===== src/rtl/gd_pkg.sv =====
// Shared types and constants for the gradient-descent step sequencer:
// engine op codes, buffer ids, step/state encodings and float operands.
package gd_pkg;

    typedef enum logic [1:0] {
        OP_MATMUL = 2'd0,
        OP_SUB    = 2'd1,
        OP_SCALE  = 2'd2,
        OP_CLEAR  = 2'd3
    } op_e;

    localparam logic [3:0] BUF_X     = 4'd0;
    localparam logic [3:0] BUF_XT    = 4'd1;
    localparam logic [3:0] BUF_THETA = 4'd2;
    localparam logic [3:0] BUF_Y     = 4'd3;
    localparam logic [3:0] BUF_H     = 4'd4;
    localparam logic [3:0] BUF_HMY   = 4'd5;
    localparam logic [3:0] BUF_XTD   = 4'd6;
    localparam logic [3:0] BUF_G     = 4'd7;
    localparam logic [3:0] BUF_LG    = 4'd8;

    // IEEE-754 single: 1/M for M=100, and the learning rate.
    localparam logic [31:0] ONE_DIV_M_F = 32'h3C23D70A;
    localparam logic [31:0] LR_F        = 32'h38D1B717;

    typedef enum logic [2:0] {
        STEP_CLR = 3'd0,
        STEP_S1  = 3'd1,
        STEP_S2  = 3'd2,
        STEP_S3  = 3'd3,
        STEP_S4  = 3'd4,
        STEP_S5  = 3'd5,
        STEP_S6  = 3'd6
    } step_e;

    typedef enum logic [2:0] {
        ST_IDLE     = 3'd0,
        ST_ISSUE    = 3'd1,
        ST_WAIT_RES = 3'd2,
        ST_NEXT     = 3'd3,
        ST_DUMP     = 3'd4,
        ST_ERR      = 3'd5
    } state_e;

    typedef struct packed {
        op_e         code;
        logic [3:0]  src_a;
        logic [3:0]  src_b;
        logic [3:0]  dst;
        logic [31:0] scalar;
    } op_t;

endpackage


===== src/rtl/gd_step_rom.sv =====
// Combinational step table: maps a sequencer step to the engine operation,
// its source/destination buffers and the scalar operand.
module gd_step_rom
    import gd_pkg::*;
#(
    parameter logic [31:0] ONE_DIV_M = ONE_DIV_M_F,
    parameter logic [31:0] LR        = LR_F
) (
    input  step_e i_step,
    output op_t   o_op
);

    // NOTE: the all-zero default first keeps this block latch-free and makes
    // unused source ids and non-SCALE scalars read as 0.
    always_comb begin
        o_op = '0;
        case (i_step)
            STEP_CLR: begin
                o_op.code = OP_CLEAR;
                o_op.dst  = BUF_THETA;
            end
            STEP_S1: begin
                o_op.code  = OP_MATMUL;
                o_op.src_a = BUF_X;
                o_op.src_b = BUF_THETA;
                o_op.dst   = BUF_H;
            end
            STEP_S2: begin
                o_op.code  = OP_SUB;
                o_op.src_a = BUF_H;
                o_op.src_b = BUF_Y;
                o_op.dst   = BUF_HMY;
            end
            STEP_S3: begin
                o_op.code   = OP_SCALE;
                o_op.src_a  = BUF_XT;
                o_op.dst    = BUF_XTD;
                o_op.scalar = ONE_DIV_M;
            end
            STEP_S4: begin
                o_op.code  = OP_MATMUL;
                o_op.src_a = BUF_XTD;
                o_op.src_b = BUF_HMY;
                o_op.dst   = BUF_G;
            end
            STEP_S5: begin
                o_op.code   = OP_SCALE;
                o_op.src_a  = BUF_G;
                o_op.dst    = BUF_LG;
                o_op.scalar = LR;
            end
            STEP_S6: begin
                o_op.code  = OP_SUB;
                o_op.src_a = BUF_THETA;
                o_op.src_b = BUF_LG;
                o_op.dst   = BUF_THETA;
            end
            default: o_op = '0;
        endcase
    end

endmodule


===== src/rtl/gd_step_sequencer.sv =====
// Drives the shared matrix engine through the batch gradient-descent loop,
// with a result watchdog, iteration counting and a final Theta dump.
module gd_step_sequencer
    import gd_pkg::*;
#(
    parameter int          MAX_ITER  = 2000,
    parameter int          ITER_W    = 11,
    parameter int          TIMEOUT   = 2**24,
    parameter logic [31:0] ONE_DIV_M = ONE_DIV_M_F,
    parameter logic [31:0] LR        = LR_F
) (
    input  logic              clk,
    input  logic              rst,
    input  logic              start,
    input  logic              batch_ready,
    output logic              busy,
    output logic              done,
    output logic              error,
    output logic [ITER_W-1:0] iter_count,
    output logic              op_stb,
    input  logic              op_ack,
    output logic [1:0]        op_code,
    output logic [3:0]        op_src_a,
    output logic [3:0]        op_src_b,
    output logic [3:0]        op_dst,
    output logic [31:0]       op_scalar,
    input  logic              res_stb,
    output logic              res_ack,
    output logic              dump_req,
    input  logic              dump_done
);

    localparam int WD_W = $clog2(TIMEOUT + 1);

    state_e            r_state;
    step_e             r_step;
    logic              r_first;
    logic [WD_W-1:0]   r_wd;
    logic [ITER_W-1:0] r_iter;
    logic              r_busy, r_done, r_error, r_op_stb, r_res_ack, r_dump_req;
    op_t               r_op;

    step_e             w_rom_step;
    op_t               w_op;

    // Step about to be issued: CLR when launching a run, else the successor.
    always_comb begin
        w_rom_step = STEP_CLR;
        if (r_state == ST_NEXT) begin
            case (r_step)
                STEP_CLR: w_rom_step = STEP_S1;
                STEP_S1:  w_rom_step = STEP_S2;
                STEP_S2:  w_rom_step = r_first ? STEP_S3 : STEP_S4;
                STEP_S3:  w_rom_step = STEP_S4;
                STEP_S4:  w_rom_step = STEP_S5;
                STEP_S5:  w_rom_step = STEP_S6;
                STEP_S6:  w_rom_step = STEP_S1;
                default:  w_rom_step = STEP_CLR;
            endcase
        end
    end

    gd_step_rom #(
        .ONE_DIV_M (ONE_DIV_M),
        .LR        (LR)
    ) u_rom (
        .i_step (w_rom_step),
        .o_op   (w_op)
    );

    // NOTE: sequential state uses non-blocking assignments only, and the reset
    // is synchronous, so rst is sampled on clk like any other input.
    always_ff @(posedge clk) begin
        if (rst) begin
            r_state    <= ST_IDLE;
            r_step     <= STEP_CLR;
            r_first    <= 1'b0;
            r_wd       <= '0;
            r_iter     <= '0;
            r_busy     <= 1'b0;
            r_done     <= 1'b0;
            r_error    <= 1'b0;
            r_op_stb   <= 1'b0;
            r_res_ack  <= 1'b0;
            r_dump_req <= 1'b0;
            r_op       <= '0;
        end else begin
            r_done <= 1'b0;
            case (r_state)
                ST_IDLE, ST_ERR: begin
                    if (start && batch_ready) begin
                        r_state  <= ST_ISSUE;
                        r_step   <= STEP_CLR;
                        r_iter   <= '0;
                        r_first  <= 1'b1;
                        r_busy   <= 1'b1;
                        r_error  <= 1'b0;
                        r_op_stb <= 1'b1;
                        r_op     <= w_op;
                    end
                end
                ST_ISSUE: begin
                    if (op_ack) begin
                        r_op_stb  <= 1'b0;
                        r_res_ack <= 1'b1;
                        r_wd      <= '0;
                        r_state   <= ST_WAIT_RES;
                    end
                end
                ST_WAIT_RES: begin
                    if (res_stb) begin
                        r_res_ack <= 1'b0;
                        r_state   <= ST_NEXT;
                    end else if (r_wd == WD_W'(TIMEOUT - 1)) begin
                        r_state   <= ST_ERR;
                        r_error   <= 1'b1;
                        r_busy    <= 1'b0;
                        r_res_ack <= 1'b0;
                        r_op_stb  <= 1'b0;
                    end else begin
                        r_wd <= r_wd + WD_W'(1);
                    end
                end
                ST_NEXT: begin
                    if (r_step == STEP_S6) begin
                        r_iter <= r_iter + 1'b1;
                    end
                    if (r_step == STEP_S6 && r_iter == ITER_W'(MAX_ITER - 1)) begin
                        r_dump_req <= 1'b1;
                        r_state    <= ST_DUMP;
                    end else begin
                        if (r_step == STEP_S3) begin
                            r_first <= 1'b0;
                        end
                        r_step   <= w_rom_step;
                        r_op     <= w_op;
                        r_op_stb <= 1'b1;
                        r_state  <= ST_ISSUE;
                    end
                end
                ST_DUMP: begin
                    if (dump_done) begin
                        r_dump_req <= 1'b0;
                        r_done     <= 1'b1;
                        r_busy     <= 1'b0;
                        r_state    <= ST_IDLE;
                    end
                end
                default: r_state <= ST_IDLE;
            endcase
        end
    end

    assign busy       = r_busy;
    assign done       = r_done;
    assign error      = r_error;
    assign iter_count = r_iter;
    assign op_stb     = r_op_stb;
    assign op_code    = r_op.code;
    assign op_src_a   = r_op.src_a;
    assign op_src_b   = r_op.src_b;
    assign op_dst     = r_op.dst;
    assign op_scalar  = r_op.scalar;
    assign res_ack    = r_res_ack;
    assign dump_req   = r_dump_req;

endmodule

===== config.mk =====
export PLATFORM = asap7
export DESIGN_NAME = gd_step_sequencer
export DESIGN_NICKNAME = d
export VERILOG_FILES = /design/src/rtl/gd_pkg.sv /design/src/rtl/gd_step_rom.sv /design/src/rtl/gd_step_sequencer.sv
export SDC_FILE = /design/constraint.sdc
export NUM_CORES = 1
export LEC_CHECK = 0
export BUFFER_PORTS_ARGS = -buffer_cell BUFx2_ASAP7_75t_R
export CAP_MARGIN = 5
export CORE_ASPECT_RATIO = 1.75
export CORE_MARGIN = 1
export CORE_UTILIZATION = 35
export CORNER = BC
export CTS_CLUSTER_DIAMETER = 20
export DETAILED_ROUTE_END_ITERATION = 6
export PLACE_DENSITY = 0.69
export SETUP_SLACK_MARGIN = 10.0
export SLEW_MARGIN = 20
export SYNTH_ARGS = -nofsm -noshare
export SYNTH_HDL_FRONTEND = slang
export SYNTH_SLANG_ARGS = --single-unit

===== constraint.sdc =====
# times in ps, capacitances in fF
create_clock -name clk -period 230 [get_ports clk]
set_input_delay 46 -clock clk [delete_from_list [all_inputs] [get_ports clk]]
set_output_delay 46 -clock clk [all_outputs]
set_load 0.5 [all_outputs]

Word level (Yosys, flattened, before mapping)
Index checks and enable logic that the tools add are counted.
Word-level totals
  flip-flop bits (word level): 95
  input port bits: 7
  word-level logic and storage cells: 125
Operators by class
  add/sub/neg operators: 2
  equality and inequality tests: 30
  muxes and demuxes: 49
  bitwise gates (word level): 1
  reductions and logical operators: 27
Operators with widths (count)
  $mux W46: 2
  $pmux W46 S2: 1
  $mux W25: 3
  $pmux W30 S2: 1
  $pmux W25 S2: 1
  $mux W3: 10
  $pmux W3 S5: 2
  $add A25 B1 Y25 const B: 1
  $eq A25 B24 Y1 const B: 1
  $eq A3 B3 Y1 const B: 8
  $pmux W4 S6: 1
  $mux W11: 2
  $pmux W11 S2: 1
  $eq A3 B2 Y1 const B: 6
  $pmux W3 S6: 1
  $pmux W4 S4: 1
  $reduce_and A4 Y1: 4
  $mux W1: 15
  $ne A2 B2 Y1 const B: 7
  $reduce_and A3 Y1: 4
  $reduce_or A2 Y1: 6
  $add A11 B1 Y11 const B: 1
  $eq A11 B11 Y1 const B: 1
  $eq A3 B1 Y1 const B: 3
  15 further kinds: 26

Depth between registers and ports, before layout
Gate-level depths: netlist of run 1.
  word-level depth: 9
  mapped depth: 8
  depth with buffers taken out: 6

Hierarchy
From an unflattened synthesis of run 1, not the netlist that was laid out.
Second synthesis, totals
  cells, all modules: 599
  area, all modules: 72.288 um^2
Modules (own cells, without submodules)
  gd_step_sequencer: times used 1, cells each 540, area an instance 67.330 um^2, sequential area each 27.702 um^2
  gd_step_rom: times used 1, cells each 59, area an instance 4.957 um^2, sequential area each 0.000 um^2

Worst setup path before layout of run 1
OpenSTA, ideal clock, no wires.
  path type: register -> register
  start: register r_iter[1], in the netlist iter_count[1]
  end: register r_step[2]
  setup time: 15.0 ps
  arrival time: 223.5 ps
  required time: 215.0 ps
  setup slack: -8.5 ps
  cell stages (with the launch flop): 8
  path buffers: 1
  period minus slack after synthesis: 238.5 ps
  cell sequence: DFFHQNx1 OR4x1 OR5x1 OA21x2 NOR2x1 BUFx2 AO21x1 AND2x2
Between the ends
  longest elaborated chain between the ends: 4
RTL lines
  from (decl): RTL line gd_step_sequencer.sv:39  | logic [ITER_W-1:0] r_iter;
  from (signal assigned): RTL line gd_step_sequencer.sv:126  | r_iter <= r_iter + 1'b1;
  $eq A11 B11 Y1: RTL line gd_step_sequencer.sv:128  | if (r_step == STEP_S6 && r_iter == ITER_W'(MAX_ITER - 1)) begin
  $logic_and A1 B1 Y1: RTL line gd_step_sequencer.sv:128
  $ne A2 B2 Y1 (no line)
  $reduce_and A3 Y1 (no line)
  to (signal assigned): RTL line gd_step_sequencer.sv:135  | r_step <= w_rom_step;
  to (decl): RTL line gd_step_sequencer.sv:36  | step_e r_step;
No other way between the ends.
A chain may end at the register's enable or synchronous reset.

Final worst setup path of run 1
  start: register r_wd[3]
  end: register r_wd[14]
Between the ends
  longest elaborated chain between the ends: 4
  elaborated cells on any way between the ends: 7
  classes of those cells: 1 x add/sub; 2 x eq/ne; 3 x mux; 1 x reduce/logical
RTL lines
  from (decl): RTL line gd_step_sequencer.sv:38  | logic [WD_W-1:0] r_wd;
  from (signal assigned): RTL line gd_step_sequencer.sv:121  | r_wd <= r_wd + WD_W'(1);
  $add A25 B1 Y25: RTL line gd_step_sequencer.sv:121
  $mux W25: RTL line gd_step_sequencer.sv:114  | end else if (r_wd == WD_W'(TIMEOUT - 1)) begin
  $mux W25: RTL line gd_step_sequencer.sv:111  | if (res_stb) begin
  $pmux W25 S2: RTL line gd_step_sequencer.sv:89  | case (r_state)
Parallel ways exist; a longest one is shown, timed or not. The select of a mux whose other input is x is not followed.

==> summary.txt, run 1 <==
Cells and area
  – Ratio of cells with drive above 1 in the final layout: 41.3%
  – Final Net Count: 522
  – Ant diodes: 0
  – Fill count: 741
  – Area grow syn2layout: 24.3%

Detailed routing
  – DRT Pass-1 Iters: 4
  – Via count: 3,947
  – Routed wire length: 1080 µm
  – DRC violations left: 0
  – DRT antenna net count: 0
  – Via-to-Cell Ratio: 6.21
  – Detailed router's first-iteration violation count: 90
  – WL/cell: 1.70 µm

Global routing
  – Largest net degree at the start of global routing: 21
  – Global route overflow: 0
  – Vias in the first global route: 3,797
  – GR Util All Layers: 6.58%
  – First-pass GRT wire length: 1710 µm

Clock tree
  – Clk root buf: BUFx4
  – CTS Hold Bufs: 0
  – Clock Pin Slew Worst Setup and Hold Paths: 17 ps
  – CTS Buf Count: 9
  – Clk sink count: 61
  – H-tree depth: 3
  – Worst-Skew Late Latency: 47 ps
  – CTS tree: built
  – Clock Path Buffers: 2

Power
  – P per Cell Area: 22,500 nW/µm²
  – P_sw: 0.000485 W
  – Cell-internal power: 0.000937 W
  – Sequential Power Share: 33.4%
  – Clock share of power: 23.4%
  – Logic pwr share: 43.2%
  – Sw Ratio: 34.1%
  – Max IR drop VDD: 6060 µV
  – PnR Total Power: 0.00142 W
  – Leak: 44.1 nW

Timing
  – Hold Fails Final Rpt: 0
  – Slew Viols, Final: 0
  – Tmin final: 222 ps
  – Setup ws final: 7.95 ps
  – Pin slew with the least headroom to its limit: 71.7 ps
  – Tcrit/Tclk final: 96.5%
  – Final setup vio count: 0
  – F_max: 4.50 GHz
  – RSZ-0062 raised after global routing: yes
  – Relative slew slack: 77.6%
  – Final Skew: 2.78 ps

Yosys
  – Gate Count Post-Synth: 424
  – Synth warn: 1
  – Async S/R FF share, synth: 0%
  – Main flop type after synthesis: DFFHQNx1
  – Yosys top cell area share: 35.0%
  – Post-synthesis simple-gate area fraction: 26.3%
  – Main combinational cell family by area after synthesis: simple AND/OR/NAND/NOR gates
  – Flops & latches, synth: 61
  – Yosys cell types: 35
  – Count leader, synth: DFFHQNx1
  – Post-synthesis adder-cell area fraction: 0%
  – Leading area contributor after synthesis: DFFHQNx1
  – Register area share after synthesis: 35.0%
  – Xor/xnor cell area share of the yosys netlist: 1.58%
  – Compound-gate portion of the synthesized area: 24.5%
  – Largest cells by area after synthesis: DFFHQNx1 (35%), BUFx2 (7.2%), OR3x1 (5.8%)
  – Top post-synthesis cells by count: DFFHQNx1 (61), INVx1 (52), BUFx2 (50)
  – Netlist Area Pre-Place: 50.9 µm²
  – Syn_area_per_cell: 0.120 µm²

Run status
  – Status: finished, final reports clean

Worst setup path
  – Crit path required time: 263 ps
  – Crit path DAT: 255 ps
  – Setup CP Type: flop to flop
  – CP startpoint kind: flop
  – Nature of the critical path endpoint: flop
  – Worst Path Max Fanout: 6

Hold path
  – HP Class: input pin to flop

Floorplanning
  – CORE AREA: 142 µm²
  – I/O pin cnt: 70
  – Rows: 58
  – Die Area: 199 µm²
  – Die height: 17.9 µm
  – Initial core utilization: 35.8%
  – DIE WIDTH: 11.1 µm

Placement
  – Pre-CTS setup slack: -2.21 ps
  – DPL Wire Length: 843 µm
  – Routability Congestion: 0.562
  – Buffers on Ports: 58

Run
  – Number of max-cap violations: 0
-- critical path: stages (launching register included) --
cell and delay [ps]:
DFFHQNx1 39, OR4x2 34, OR4x2 36, BUFx6f 16, OR3x1 25, OR3x1 20
OA211x2 27, AOI211x1 11
-- placed cells by master (no fill, tap or decap), types with 2 or more instances in the layout --
cell type	instances
BUFx4f	2
DFFHQNx1	61
INVx3	2
AOI221x1	2
BUFx4	9
OAI21x1	19
XNOR2x2	4
BUFx3	58
BUFx12	2
AND3x1	20
OR3x1	32
OA211x2	12
OR5x1	5
AO21x2	2
BUFx2	59
AOI211x1	11
OR4x2	4
AO32x1	4
AND2x2	18
NAND2x1	21
AOI21x1	13
OR2x2	6
OR4x1	14
INVx1	51
OR2x6	2
OA21x2	19
NOR2x1	11
AO21x1	23
OR3x2	3
TIELOx1	11
BUFx6f	7
AND4x1	3
-- sequential cells by signal (all words and copies together), names as in the netlist --
signal / count
busy: 1
done: 1
dump_req: 1
error: 1
iter_count: 11
op_code: 2
op_dst: 2
op_scalar: 2
op_src_a: 2
op_src_b: 4
op_stb: 1
r_first: 1
r_state: 3
r_step: 3
r_wd: 25
res_ack: 1
-- logic make-up after synthesis --
logic type	Yosys count
simple gates	144
compound gates	107
buf+inv	106
flops	61
xor+xnor	5
other cells	1
-- power by group through the flow --
stage	logic (W)	clock network [W]	registers, W
CTS	0.000576	0.000336	0.000475
floorplan	0.000478	0	0.000488
global placement	0.000571	0	0.000489
global route	0.000638	0.000349	0.000477
finish	0.000614	0.000333	0.000475
detailed placement	0.000574	0	0.000490
-- repair_timing --
action | 4_1_cts | 5_1_grt
gates cloned | 0 | 2
pin swaps | 7 | 16
setup buffers | 5 | 8
endpoints found under the setup margin | 14 | 30
endpoints found under the hold margin | 0 | 0
resized for setup | 2 | 10
-- metrics by stage --
stage | util (%) | instances | hold WS (ps) | TNS [ps] | area, µm²
after detailed placement | 41.9 | 605 | 37.3 | -3.79 | 59.6
after floorplan | - | 434 | 35.8 | -28.5 | 51.5
after global placement | 41.9 | 605 | 36.8 | -0.946 | 59.6
after CTS | 43.6 | 626 | 10.5 | 0 | 61.9
after global routing | 44.5 | 636 | 8.92 | 0 | 63.2
final | 44.5 | 636 | 11.4 | 0 | 63.2
-- path summary, 6_finish.rpt --
check                           depth (start not counted)  startpoint  endpoint  slack, ps
worst min register to register                          1    r_wd[24]  r_wd[24]         38
worst max register to register                          7     r_wd[3]  r_wd[14]          8
worst min-delay path                                    2   dump_done      done         11
worst max-delay path                                    7     r_wd[3]  r_wd[14]          8
-- layout make-up --
cell class / count / area (µm²) / area share (%)
Tie cell: 11 / 0.481 / 0.761
Clock inverter: 2 / 0.146 / 0.231
Multi-Input combinational cell: 257 / 27.1 / 42.9
Timing Repair Buffer: 123 / 10.3 / 16.3
Sequential cell: 61 / 17.8 / 28.1
Clock buffer: 14 / 1.69 / 2.67
Inverter: 52 / 2.29 / 3.62
Tap cell: 116 / 3.38 / 5.35
-- routing by layer --
metal	track usage [%]	part of all wire (%)	wire length [µm]	up-vias
M6	0	0	0	0
M4	2.33	8.1	87	54
M2	11.8	32	343	2085
M5	2.28	3.2	35	0
M3	15.3	57	614	203
M1	-	-	-	1605
M7	0	0	0	-
(Power assumes the default switching activity.)
==> run 2, diff against run 1 <==
--- a/config.mk
+++ b/config.mk
@@ -13,7 +13,8 @@
 export CORNER = BC
 export CTS_CLUSTER_DIAMETER = 20
 export DETAILED_ROUTE_END_ITERATION = 6
-export PLACE_DENSITY = 0.69
+export PLACE_DENSITY = 0.67
+export RECOVER_POWER = 100
 export SETUP_SLACK_MARGIN = 10.0
 export SLEW_MARGIN = 20
 export SYNTH_ARGS = -nofsm -noshare
==> constraint.sdc (replaced) <==
# times in ps, capacitances in fF
create_clock -name clk -period 242 [get_ports clk]
set_input_delay 48.4 -clock clk [delete_from_list [all_inputs] [get_ports clk]]
set_output_delay 48.4 -clock clk [all_outputs]
set_load 0.5 [all_outputs]
==> summary.txt, run 2 (synthesis results as in run 1) <==
Worst setup path
  – Worst Path Max Fanout: 7 (+1)
  – Setup slack, reg-to-reg: 10 ps (+2 ps)
  – Critical path's most frequent cell: OR5x1
  – CP startpoint kind: flop
  – Crit path required time: 286 ps (+22 ps)
  – CP peak stage delay: 45 ps (+5 ps)
  – R2R Path Start: r_wd[17]
  – Setup CP Type: flop to flop
  – Slowest cell on crit path: DFFHQNx1
  – Critical path, cell by cell: OR4x1 > OR5x1 > NOR3x1 > BUFx2 > OR5x1 > NOR2x1 > AO21x2
  – CP bufs+invs: 1 (unchanged)
  – Crit path DAT: 276 ps (+21 ps)
  – Nature of the critical path endpoint: flop
  – Crit. Startpoint: r_wd[17]
  – Cell family with most CP delay: simple AND/OR/NAND/NOR gates

Global routing
  – Global route overflow: 0 (unchanged)
  – Largest net degree at the start of global routing: 26 (+24%)
  – Vias in the first global route: 3,789 (-0.21%)
  – First-pass GRT wire length: 1700 µm (-0.23%)
  – GR Util All Layers: 6.57% (-0.014 points)

Cells and area
  – Final Net Count: 502 (-3.8%)
  – Commonest non-fill, non-tap cells in the layout: BUFx2 (77), DFFHQNx1 (61), INVx1 (51)
  – Ant diodes: 0 (unchanged)
  – Area grow syn2layout: 19.5%
  – Largest register by flop count: r_wd
  – Fill count: 754 (+1.8%)
  – Max reg flops: 25 (unchanged)
  – Commonest non-fill, non-tap cell in the layout: BUFx2
  – Ratio of cells with drive above 1 in the final layout: 37.6% (-3.7 points)

Clock tree
  – Clock Pin Slew Worst Setup and Hold Paths: 16 ps (about the same)
  – CTS tree: built
  – Clock Path Buffers: 2 (unchanged)
  – CTS Buf Count: 9 (unchanged)
  – H-tree depth: 3 (unchanged)
  – Clk root buf: BUFx4
  – Clk sink count: 61 (unchanged)
  – CTS Hold Bufs: 0 (unchanged)
  – Worst-Skew Late Latency: 46 ps (about the same)

Detailed routing
  – Routed wire length: 1060 µm (-1.7%)
  – Routed M2 length: 346 µm (+0.87%)
  – DRC violations left: 0 (unchanged)
  – WL/cell: 1.72 µm (+1.5%)
  – Detailed router's first-iteration violation count: 65 (-28%)
  – Via count: 3,826 (-3.1%)
  – Via-to-Cell Ratio: 6.21 (about the same)
  – Routed M3 length: 604 µm (-1.6%)
  – M4 wire length: 71 µm (-18%)
  – DRT Pass-1 Iters: 3 (-1)
  – DRT antenna net count: 0 (unchanged)

Run
  – Number of max-cap violations: 0 (unchanged)

Timing
  – RSZ-0062 raised after global routing: yes
  – Tmin final: 232 ps (+10.2 ps)
  – F_max: 4.30 GHz (-4.4%)
  – Hold Slack: 15.0 ps (+3.57 ps)
  – Slew Viols, Final: 0 (unchanged)
  – Final setup vio count: 0 (unchanged)
  – Hold Fails Final Rpt: 0 (unchanged)
  – Tcrit/Tclk final: 96.0% (-0.56 points)
  – Relative slew slack: 77.1% (-0.50 points)
  – Pin slew with the least headroom to its limit: 73.3 ps (+1.61 ps)
  – Fin Setup TNS: 0 ps (unchanged)
  – Final Skew: 2.96 ps (+0.172 ps)

Power
  – Leak: 39.7 nW (-9.8%)
  – Clock share of power: 27.3% (+3.9 points)
  – Sw Ratio: 33.5% (-0.59 points)
  – Max IR drop VDD: 5030 µV (-17%)
  – Logic pwr share: 38.3% (-4.9 points)
  – Cell-internal power: 0.000888 W (-5.2%)
  – P per Cell Area: 22,000 nW/µm² (-2.2%)
  – Sequential Power Share: 34.4% (+1.0 points)
  – P_sw: 0.000448 W (-7.7%)

Floorplanning
  – Die height: 17.9 µm (unchanged)
  – Rows: 58 (unchanged)
  – I/O pin cnt: 70 (unchanged)
  – DIE WIDTH: 11.1 µm (unchanged)
  – CORE AREA: 142 µm² (unchanged)
  – Die Area: 199 µm² (unchanged)
  – Initial core utilization: 35.8% (unchanged)

Placement
  – Buffers on Ports: 58 (unchanged)
  – DPL Wire Length: 841 µm (-0.14%)
  – Routability Congestion: 0.575 (+2.3%)

Hold path
  – HP Class: input pin to flop
  – Min-delay src: dump_done

Run status
  – Status: finished, final reports clean
run 2: area by class of cell:
cell class | instances | area (µm²) | share of cell area, %
flip-flops and latches | 61 | 17.8 | 29.3
repair buffers | 104 | 8.00 | 13.2
clock inverters | 1 | 0.0729 | 0.120
tie cells | 11 | 0.481 | 0.792
inverters | 52 | 2.29 | 3.77
clock buffers | 15 | 2.08 | 3.43
multi-input cells | 256 | 26.7 | 43.9
well taps | 116 | 3.38 | 5.57
run 2: worst reg2reg max path: cells and delay by family, from the launching register on:
family / cells / stage delay [ps]
compound gates: 1 / 21
buf+inv: 1 / 21
flops: 1 / 45
simple gates: 5 / 144
run 2: per-layer routing:
layer  vias up  GRT usage, %  part of all wire, %
M3         177          15.5                   57
M7           -             0                    0
M4          45          1.97                  6.7
M6           0             0                    0
M2        2040          11.5                   33
M5           0          2.57                  3.8
M1        1564             -                    -
run 2: path summary, 6_finish.rpt:
path,end,cells past startpoint
max,r_wd[18],7
min,done,2
max reg2reg,r_wd[18],7
min reg2reg,r_wd[24],1
run 2: power groups by stage:
stage / Clock [W] / Sequential (W) / Combinational [W]
3_3_place_gp: 0 / 0.000473 / 0.000518
5_1_grt: 0.000380 / 0.000462 / 0.000537
6_report: 0.000365 / 0.000460 / 0.000511
2_1_floorplan: 0 / 0.000464 / 0.000446
4_1_cts: 0.000367 / 0.000459 / 0.000525
3_5_place_dp: 0 / 0.000473 / 0.000524
run 2: what timing repair did:
action,in CTS,in global routing
gates resized for setup,1,6
pin swaps,1,2
setup buffers,1,3
endpoints found under the setup margin,1,11
run 2: stage by stage:
stage                     power [W]  std cells  utilization (%)  cell area, µm²  worst slack [ps]
after floorplan            0.000910        434                -            51.4              5.06
after global placement     0.000991        596             41.2            58.6              9.02
after detailed placement   0.000997        596             41.2            58.6              9.99
after CTS                   0.00135        613             42.8            60.9              13.1
after global routing        0.00138        616             42.8            60.8              4.84
final                       0.00134        616             42.8            60.8              9.71
==> run 3, diff against run 2 <==
--- a/config.mk
+++ b/config.mk
@@ -5,15 +5,17 @@
 export SDC_FILE = /design/constraint.sdc
 export NUM_CORES = 1
 export LEC_CHECK = 0
+export ABC_AREA = 1
 export BUFFER_PORTS_ARGS = -buffer_cell BUFx2_ASAP7_75t_R
 export CAP_MARGIN = 5
 export CORE_ASPECT_RATIO = 1.75
 export CORE_MARGIN = 1
-export CORE_UTILIZATION = 35
+export CORE_UTILIZATION = 25
 export CORNER = BC
 export CTS_CLUSTER_DIAMETER = 20
+export CTS_CLUSTER_SIZE = 24
 export DETAILED_ROUTE_END_ITERATION = 6
-export PLACE_DENSITY = 0.67
+export PLACE_DENSITY = 0.54
 export RECOVER_POWER = 100
 export SETUP_SLACK_MARGIN = 10.0
 export SLEW_MARGIN = 20
==> summary.txt, run 3 <==
Run status
  – Status: finished, final reports clean

Yosys
  – Flops & latches, synth: 61 (unchanged)
  – Largest cells by area after synthesis: DFFHQNx1 (28%), NOR2x1 (12%), NAND2x1 (11%)
  – Yosys cell types: 34 (-2.9%)
  – Synth warn: 1 (unchanged)
  – Gate Count Post-Synth: 562 (+33%)
  – Main flop type after synthesis: DFFHQNx1
  – Top post-synthesis cells by count: NOR2x1 (88), INVx1 (79), NAND2x1 (79)
  – Async S/R FF share, synth: 0% (unchanged)
  – Count leader, synth: NOR2x1
  – Netlist Area Pre-Place: 64.6 µm² (+27%)
  – Syn_area_per_cell: 0.115 µm² (-4.1%)
  – Register area share after synthesis: 27.5% (-7.5 points)
  – Leading area contributor after synthesis: DFFHQNx1
  – Yosys top cell area share: 27.5% (-7.5 points)

Timing
  – Final Skew: 3.00 ps (+0.0389 ps)
  – Tcrit/Tclk final: 93.2% (-2.8 points)
  – Hold Slack: 15.6 ps (+0.613 ps)
  – Pin slew with the least headroom to its limit: 78.7 ps (+5.44 ps)
  – Fin Setup TNS: 0 ps (unchanged)
  – Relative slew slack: 75.4% (-1.7 points)
  – Final setup vio count: 0 (unchanged)
  – Hold Fails Final Rpt: 0 (unchanged)
  – Slew Viols, Final: 0 (unchanged)
  – F_max: 4.43 GHz (+3.0%)
  – Tmin final: 225 ps (-6.79 ps)
  – RSZ-0062 raised after global routing: yes

Clock tree
  – CTS tree: built
  – Clk sink count: 61 (unchanged)
  – Worst-Skew Late Latency: 48 ps (+2 ps)
  – Clk root buf: BUFx4
  – Clock Pin Slew Worst Setup and Hold Paths: 18 ps (+2 ps)
  – Clock Path Buffers: 2 (unchanged)
  – CTS Buf Count: 9 (unchanged)
  – CTS Hold Bufs: 0 (unchanged)
  – H-tree depth: 3 (unchanged)

Global routing
  – Largest net degree at the start of global routing: 26 (unchanged)
  – Global route overflow: 0 (unchanged)
  – Vias in the first global route: 4,255 (+12%)
  – GR Util All Layers: 4.99% (-1.6 points)
  – First-pass GRT wire length: 2010 µm (+18%)

Worst setup path
  – Setup CP Type: flop to flop
  – Nature of the critical path endpoint: flop
  – Critical path's most frequent cell: NOR2x2
  – Worst Path Max Fanout: 25 (+18)
  – Crit path DAT: 272 ps (-4 ps)
  – Crit path required time: 288 ps (+3 ps)
  – Slowest cell on crit path: DFFHQNx2
  – Critical path, cell by cell: NOR2x2 > NAND2x2 > NOR2x2 > AND2x4 > AOI21x1 > OAI21x1 > BUFx8 > NOR2x1 > NOR2x2
  – CP peak stage delay: 50 ps (+6 ps)
  – CP startpoint kind: flop

Cells and area
  – Ant diodes: 0 (unchanged)
  – Area grow syn2layout: 14.9%
  – Footprint of the multi-input gates: 38.4 µm² (+44%)
  – FF+latch area: 17.8 µm² (+0.16%)
  – Commonest non-fill, non-tap cells in the layout: NOR2x1 (88), INVx1 (80), NAND2x1 (79)
  – Final Net Count: 618 (+23%)
  – Largest register by flop count: r_wd
  – Fill count: 1,217 (+61%)
  – Commonest non-fill, non-tap cell in the layout: NOR2x1
  – Core Util, Final: 29.1% (-14 points)
  – Max reg flops: 25 (unchanged)
  – Ratio of cells with drive above 1 in the final layout: 25.6% (-12 points)

Placement
  – Routability Congestion: 0.516 (-10%)
  – DPL Wire Length: 1020 µm (+21%)
  – Buffers on Ports: 58 (unchanged)

Detailed routing
  – Detailed router's first-iteration violation count: 57 (-12%)
  – DRC violations left: 0 (unchanged)
  – DRT antenna net count: 0 (unchanged)
  – DRT Pass-1 Iters: 2 (-1)
  – Routed wire length: 1260 µm (+19%)
  – Via-to-Cell Ratio: 5.41 (-13%)
  – Via count: 4,175 (+9.1%)
  – WL/cell: 1.64 µm (-5.1%)

Run
  – Number of max-cap violations: 0 (unchanged)

Floorplanning
  – I/O pin cnt: 70 (unchanged)
  – Initial core utilization: 25.4% (-10 points)
  – Rows: 78 (+34%)
  – DIE WIDTH: 14.2 µm (+27%)
  – Die Area: 329 µm² (+65%)
  – CORE AREA: 255 µm² (+79%)
  – Die height: 23.3 µm (+30%)

Power
  – Max IR drop VDD: 5990 µV (+19%)
  – P per Cell Area: 26,500 nW/µm² (+21%)
  – Leak: 44.0 nW (+11%)
  – PnR Total Power: 0.00197 W (+47%)

Hold path
  – HP Class: input pin to flop
[run 3: worst paths after layout]
kind	from	endpoint	slack, ps	depth (start not counted)
worst max-delay path	r_wd[0]	r_wd[18]	17	9
worst min-delay path	dump_done	done	16	2
worst max register to register	r_wd[0]	r_wd[18]	17	9
worst min register to register	iter_count[3]	iter_count[3]	40	1
[run 3: timing repair]
action / 4_1_cts / 5_1_grt
endpoints found under the setup margin: 0 / 20
gates resized for setup: 0 / 6
hold endpoints to repair: 0 / 0
setup buffers: 0 / 0
[run 3: final cells by class]
type                       instances  area share [%]
sequential                        61            24.0
timing repair buffer              79            8.39
tie                               11           0.648
tap                              156            6.13
clock buffer                      15            3.79
multi-input combinational        364            51.8
inverter                          85            5.18
clock inverter                     1          0.0982
[run 3: critical path, delay by kind of cell, from the launching register on]
family | cells | cell delay [ps]
and+or+nand+nor | 6 | 108
AOI/OAI and AO/OA | 2 | 25
buffers and inverters | 1 | 30
DFF | 1 | 50
[run 3: routing by layer]
| metal | part of all wire, % | GRT usage (%) | wire length, µm |
|---|---|---|---|
| M7 | 0 | 0 | 0 |
| M6 | 0 | 0 | 0 |
| M5 | 4.3 | 2.10 | 54 |
| M4 | 5.4 | 2.05 | 68 |
| M3 | 56 | 11.5 | 711 |
| M2 | 34 | 8.41 | 428 |
[run 3: logic make-up after synthesis]
logic type,after synthesis,synth area share [%]
and+or+nand+nor,249,38.5
buffers and inverters,136,12.9
AOI/OAI and AO/OA,109,19.5
DFF,61,27.5
xor gates and xnor gates,6,1.49
other,1,0.0677
[run 3: through the flow]
stage               cell area [µm²]  setup WS [ps]  std cells
global placement               71.4           13.8        756
finish                         74.2           16.5        772
global route                   74.2           4.30        772
floorplan                      65.1           11.7        572
detailed placement             71.4           9.83        756
CTS                            74.2           14.0        772
[run 3: report_power, final]
part           internal (W)  switching [W]  leakage, nW
sequential         0.000505      0.0000657         10.1
combinational      0.000316       0.000603         31.2
clock              0.000320       0.000158         2.65
